File: config.mk
export PLATFORM = asap7
export DESIGN_NAME = medfreq
export DESIGN_NICKNAME = d
export VERILOG_FILES = /design/src/rtl/medfreq.sv
export SDC_FILE = /design/constraint.sdc
export NUM_CORES = 1
export LEC_CHECK = 0
export ABC_AREA = 1
export BUFFER_PORTS_ARGS = -buffer_cell BUFx2_ASAP7_75t_R
export CAP_MARGIN = 20
export CORE_MARGIN = 1
export CORE_UTILIZATION = 50
export CORNER = TC
export CTS_BUF_LIST = BUFx8_ASAP7_75t_R
export DETAILED_ROUTE_END_ITERATION = 12
export HOLD_SLACK_MARGIN = 5.0
export PLACE_DENSITY = 0.78
export SYNTH_ARGS = -nofsm -noshare
export SYNTH_HDL_FRONTEND = slang
export SYNTH_SLANG_ARGS = --single-unit
File: constraint.sdc
# times in ps, capacitances in fF
create_clock -name reloj -period 240 [get_ports reloj]
set_clock_uncertainty 5 [all_clocks]
set_input_delay 36 -clock reloj [delete_from_list [all_inputs] [get_ports reloj]]
set_output_delay 36 -clock reloj [all_outputs]
set_load 3 [all_outputs]
File: src/rtl/medfreq.sv
// Period meter for a slow square wave: synchronises senal, strobes each rising edge,
// reports the reloj-cycle distance between consecutive edges and flags loss of signal.
module medfreq #(
    parameter int ANCHO  = 24,
    parameter int LIMITE = 250000
) (
    input  logic             reloj,
    input  logic             reset,
    input  logic             senal,
    output logic             pulso,
    output logic [ANCHO-1:0] periodo,
    output logic             valido,
    output logic             sin_senal
);

    typedef enum logic [1:0] {ESPERA, MIDIENDO, PERDIDA} estado_t;

    localparam logic [ANCHO-1:0] LIM    = ANCHO'(LIMITE);
    localparam logic [ANCHO-1:0] LIM_M1 = ANCHO'(LIMITE - 1);

    estado_t          estado_q, estado_d;
    logic             s1_q, s1_d, s2_q, s2_d, s3_q, s3_d;
    logic             pulso_q, pulso_d, valido_q, valido_d, sin_q, sin_d;
    logic [ANCHO-1:0] periodo_q, periodo_d, cuenta_q, cuenta_d;
    logic             flanco;

    always_comb begin
        s1_d      = senal;
        s2_d      = s1_q;
        s3_d      = s2_q;
        flanco    = s2_q & ~s3_q;
        pulso_d   = flanco;
        valido_d  = 1'b0;
        estado_d  = estado_q;
        cuenta_d  = cuenta_q;
        periodo_d = periodo_q;
        sin_d     = sin_q;
        case (estado_q)
            ESPERA: begin
                if (flanco) begin
                    estado_d = MIDIENDO;
                    cuenta_d = '0;
                end
            end
            MIDIENDO: begin
                // cuenta holds P-1 when the next edge lands P cycles after the last one
                if (flanco) begin
                    periodo_d = cuenta_q + ANCHO'(1);
                    valido_d  = 1'b1;
                    cuenta_d  = '0;
                end else if (cuenta_q == LIM_M1) begin
                    estado_d = PERDIDA;
                    cuenta_d = LIM;
                    sin_d    = 1'b1;
                end else begin
                    cuenta_d = cuenta_q + ANCHO'(1);
                end
            end
            PERDIDA: begin
                if (flanco) begin
                    estado_d = MIDIENDO;
                    cuenta_d = '0;
                    sin_d    = 1'b0;
                end
            end
            default: estado_d = ESPERA;
        endcase
    end

    always_ff @(posedge reloj or posedge reset) begin
        if (reset) begin
            estado_q  <= ESPERA;
            s1_q      <= 1'b0;
            s2_q      <= 1'b0;
            s3_q      <= 1'b0;
            pulso_q   <= 1'b0;
            valido_q  <= 1'b0;
            sin_q     <= 1'b0;
            periodo_q <= '0;
            cuenta_q  <= '0;
        end else begin
            estado_q  <= estado_d;
            s1_q      <= s1_d;
            s2_q      <= s2_d;
            s3_q      <= s3_d;
            pulso_q   <= pulso_d;
            valido_q  <= valido_d;
            sin_q     <= sin_d;
            periodo_q <= periodo_d;
            cuenta_q  <= cuenta_d;
        end
    end

    assign pulso     = pulso_q;
    assign valido    = valido_q;
    assign sin_senal = sin_q;
    assign periodo   = periodo_q;

endmodule

After elaboration in Yosys (flattened, before gate mapping)
Cells that the tools add are included.
- bitwise gates (word level): 2
- multipliers: 0
- $add $sub $neg: 1
- reduce and logical (&&, ||, !) cells: 8
- order comparisons: 0
- div/mod/pow operators: 0
- equal/unequal tests: 7
- shifts and indexed selects: 0
- muxes and demuxes: 14
- operators by type and width (cell ; count):
    two-way mux 24 bit ; 3
    case mux 24 bit (2 select lines) ; 1
    adder 24 x 1 -> 24 bit, second input constant ; 1
    == test 24 x 18 -> 1 bit, second input constant ; 1
    two-way mux 2 bit ; 3
    inequality test 2 bit, second input constant ; 3
    two-way mux 1 bit ; 5
    case mux 2 bit (2 select lines) ; 1
    AND reduction 2 bit ; 2
    AND reduction 4 bit ; 1
    nonzero test 2 bit ; 2
    AND reduction 3 bit ; 1
    == test 2 x 1 -> 1 bit, second input constant ; 1
    == test 2 bit, second input constant ; 1
    logical NOT 2 bit ; 1
    inequality test 2 x 1 -> 1 bit, second input constant ; 1
    case mux 1 bit (2 select lines) ; 1
    OR reduction 2 bit ; 1
    AND 1 bit ; 1
    NOT 1 bit ; 1
- latch bits: 0
- register bits after elaboration: 56
- input bits: 3
- bits in writable memories: 0
- ROM bits: 0
- memories kept: 0
- word-level logic and storage cells: 41
- output and inout port bits: 27

Logic depth before layout (Yosys ltp)
- word-level depth: 4
- gate-level depth with buffers: 8
- gate-level depth less buffers: 7

Worst setup path before layout
OpenSTA, ideal clock, no wires.
- kind: register to register
- start point: register cuenta_q[0]
- end point: register cuenta_q[1]
- cell stages (with the launch flop): 8
- path buffers: 1
- slack: -36.4 ps
- period minus slack after synthesis: 276.4 ps
- setup time: 26.8 ps
- required time: 208.2 ps
- arrival time: 244.6 ps
- cell sequence: DFFASRHQNx1 -> NOR2x2 -> NAND2x2 -> NOR2x2 -> NAND3x1 -> OAI21x1 -> BUFx12f -> OAI22x1
- cells in the longest elaborated chain, start to end: 4
- elaborated cells between the ends (all ways): 5
- those cells by class: add/sub: 1; eq/ne: 1; mux: 3
- ends and longest elaborated chain (what ; RTL line ; source):
    start, declared ; 24 ; logic [ANCHO-1:0] periodo_q, periodo_d, cuenta_q, cuenta_d;
    start signal, assigned ; 90 ; cuenta_q <= cuenta_d;
    adder 24 x 1 -> 24 bit or == test 24 x 18 -> 1 bit (tied branches) ; 56, 51 ;
    two-way mux 24 bit * ; 51 ; end else if (cuenta_q == LIM_M1) begin
    two-way mux 24 bit * ; 47 ; if (flanco) begin
    case mux 24 bit (2 select lines) * ; 38 ; case (estado_q)
Every way passes the cells marked *; elsewhere a longest branch is shown, timed or not.
A chain may end at the register's enable or synchronous reset.

Worst setup path after layout
- start point: register cuenta_q[3]
- end point: register cuenta_q[21]
The elaborated chain is that of the path after synthesis.

==> results.py <==
metrics = {
    "clocking": {
        "cts_sinks": 56,
        "clk_latency_ps": 52,
        "numCtsBuffers": 5,
        "clk_pin_slew_ps": 21,
        "clockBufferDepth": 2,
        "clock-root-buffer": "BUFx8",
        "htree_levels": 2,
        "tritoncts": "done",
    },
    "sta": {
        "setup_ws_ps": -16.4,
        "min_period_ps": 256,
        "finalHoldViolations": 0,
        "rsz0062_at_grt": "true",
        "relSlewSlack": 0.649,
        "worst_pin_slew_ps": 112,
        "setup_viol": 39,
        "min_period_over_period": 1.07,
        "hold_ws_ps": 6.43,
        "fmax_ghz": 3.90,
        "finalMaxSlewViolations": 0,
    },
    "critical_path": {
        "cp_slowest_cell": "DFFASRHQNx1",
        "max_stage_delay_ps": 74,
        "worst-path-buf-inv": 1,
        "crit_path_start_kind": "register",
        "path_cells": "NOR2x1 -> NAND2x2 -> NOR2x1 -> NAND2x1 -> BUFx3 -> OAI21x1 -> OAI21x1 -> OAI21x1",
        "worst_setup_path_end_kind": "register",
        "arrival_ps": 284,
        "crit_type": "reg2reg",
        "worst_path_most_repeated_cell": "OAI21x1",
        "path_delay_family": "simple AND/OR/NAND/NOR gates",
        "cp.required_ps": 268,
        "worstRegToRegCells": 8,
        "path_depth": 8,
        "path_max_fanout": 5,
    },
    "power": {
        "p_leak_uw": 0.0453,
        "power_frac_comb": 0.351,
        "p_sw_uw": 253,
        "pwr-share-clk": 0.265,
        "powerDensity_nw_per_um2": 11200,
        "ir_drop_mv": 4.16,
        "p_int_uw": 410,
        "seqPwrFrac": 0.384,
        "sw_frac_of_total": 0.381,
    },
    "placed_design": {
        "dpl_cell_area_um2": 56.3,
        "port_buffers": 29,
        "gp_congestion": 0.580,
        "place_ws_ps": -27.2,
        "dp.final_hpwl_um": 641,
    },
    "drt": {
        "wl_um": 844,
        "dr.pass1.iters": 2,
        "vias": 3153,
        "post_drt_wl_per_cell_um": 1.61,
        "drt-vias-per-instance": 6.01,
        "drt_iter0_drc": 69,
        "drc": 0,
        "final_antenna_net_count": 0,
    },
    "flow_run": {
        "cap_violations": 0,
    },
    "status": {
        "status": "complete, but fails checks",
        "violations": "setup timing",
    },
    "yosys": {
        "synth_cell_types": 31,
        "ys_seq_elements": 56,
        "syn_avg_cell_area_um2": 0.144,
        "synthCells": 325,
        "yosysSeqAreaShare": 0.454,
        "synthesis.area_um2": 46.8,
        "yosysWarnings": 1,
    },
    "die": {
        "num_io_pins": 30,
        "start_util": 0.515,
        "rows": 35,
        "coreArea_um2": 90.8,
        "die_area_um2": 136,
        "die_height_um": 11.7,
        "die_x_um": 11.7,
    },
    "cells_and_area": {
        "nets": 457,
        "utilization": 0.649,
        "layout_common_cells": "DFFASRHQNx1 (56), TIEHIx1 (56), INVx1 (53), NOR2x1 (51), BUFx3 (40)",
        "fin_area_um2": 59.0,
        "insertedDiodeCount": 0,
        "syn2layout_area_growth_pct": 26.1,
        "layout-drive-gt1-share": 0.292,
        "fillers": 459,
    },
    "global_route": {
        "grt_pass1_wl_um": 1400,
        "grt_pass1_vias": 2918,
        "grt_max_degree": 57,
        "track_usage": 0.0793,
        "grt-ovfl-total": 0,
    },
    "min_path": {
        "hp-class": "in2async",
    },
}
## through the flow
step | power, uW | std cells | setup TNS (ps)
2_1_floorplan | 419 | 380 | -720
3_3_place_gp | 475 | 509 | -358
3_5_place_dp | 478 | 509 | -509
4_1_cts | 665 | 522 | -290
5_1_grt | 685 | 525 | -624
6_report | 663 | 525 | -318
## cells by family (layout without fill, tap and decap cells)
group	count (synthesis)	count (layout)	share of synthesized area
buf+inv	69	144	0.0810
flops	56	56	0.454
xor+xnor	19	19	0.0651
other cells	1	56	0.000935
simple gates	122	122	0.253
compound gates	58	58	0.146
## routing by layer
| layer | track usage | vias to the layer above | share of wire | wire length, um |
|---|---|---|---|---|
| M7 | 0 | - | 0 | 0 |
| M2 | 0.192 | 1751 | 0.38 | 323 |
| M1 | - | 1207 | - | - |
| M6 | 0 | 0 | 0 | 0 |
| M3 | 0.161 | 170 | 0.51 | 427 |
| M4 | 0.0171 | 25 | 0.086 | 73 |
| M5 | 0.0165 | 0 | 0.024 | 20 |
## area by class of cell
type | instances | area, um^2 | area share
Inverter | 56 | 2.51 | 0.0425
Clock buffer | 5 | 0.875 | 0.0148
Clock inverter | 3 | 0.467 | 0.00791
Tie cell | 56 | 2.45 | 0.0415
Timing Repair Buffer | 80 | 7.07 | 0.120
Tap cell | 70 | 2.04 | 0.0346
Multi-Input combinational cell | 199 | 22.3 | 0.379
Sequential cell | 56 | 21.2 | 0.360
## Yosys cell counts
| cell | count | share of area |
|---|---|---|
| OR2x2 | 1 | 0.0019 |
| BUFx2 | 3 | 0.0047 |
| INVx1 | 54 | 0.050 |
| DFFASRHQNx1 | 56 | 0.45 |
| NOR3x1 | 2 | 0.0069 |
| OAI22x1 | 12 | 0.037 |
| BUFx12f | 1 | 0.0056 |
| NAND2x2 | 1 | 0.0031 |
| AO32x1 | 1 | 0.0025 |
| AND3x1 | 5 | 0.0094 |
| OR3x1 | 2 | 0.0037 |
| XOR2x2 | 15 | 0.051 |
| XNOR2x2 | 4 | 0.014 |
| AND4x2 | 3 | 0.0075 |
| BUFx4f | 1 | 0.0025 |
| INVx2 | 1 | 0.0012 |
| OA21x2 | 1 | 0.0022 |
| AO21x1 | 10 | 0.019 |
| AND4x1 | 3 | 0.0065 |
| NAND2x1 | 33 | 0.062 |
| TIEHIx1 | 1 | 0.00094 |
| AND2x4 | 1 | 0.0031 |
| AO22x1 | 1 | 0.0028 |
| BUFx3 | 8 | 0.015 |
| AOI21x1 | 16 | 0.040 |
| NOR2x2 | 2 | 0.0062 |
| AND2x2 | 6 | 0.011 |
| OAI21x1 | 17 | 0.042 |
| NAND3x1 | 9 | 0.031 |
| INVx3 | 1 | 0.0016 |
| NOR2x1 | 54 | 0.10 |
## power groups by stage
stage                     logic, uW  clock network, uW  registers [uW]
after floorplan                 152                  0             267
after global placement          214                  0             261
after detailed placement        215                  0             262
after CTS                       234                176             255
after global routing            245                183             257
final                           232                176             255
## registers in the layout (all words and copies together), names as in the netlist
register   cells
cuenta_q      24
s1_q           1
periodo       24
s3_q           1
pulso          1
s2_q           1
sin_senal      1
estado_q       2
valido         1
## worst register-to-register path, stage delays in order (launching register included)
cell,delay [ps]
DFFASRHQNx1,74
NOR2x1,25
NAND2x2,22
NOR2x1,21
NAND2x1,19
BUFx3,23
OAI21x1,15
OAI21x1,19
OAI21x1,15
## worst paths after layout
kind	start	endpoint	slack [ps]
max in group asynchronous	reset	cuenta_q[15]$_DFFE_PP0P_	184
worst max-delay path	cuenta_q[3]$_DFFE_PP0P_	cuenta_q[21]$_DFFE_PP0P_	-16
min in group reloj	senal	s1_q$_DFF_PP0_	13
worst min register to register	s1_q$_DFF_PP0_	s2_q$_DFF_PP0_	42
worst min-delay path	reset	periodo[5]$_DFFE_PP0P_	6
worst max register to register	cuenta_q[3]$_DFFE_PP0P_	cuenta_q[21]$_DFFE_PP0P_	-16
## timing repair
item                                    CTS  global route
pin swaps                                15             9
endpoints found under the hold margin     1             0
cloned                                    1             0
resized for setup                         8             2
setup buffers                             2             3
endpoints found under the setup margin   36            44
hold buffers                              2             0
Power figures use the tool's default switching activity.
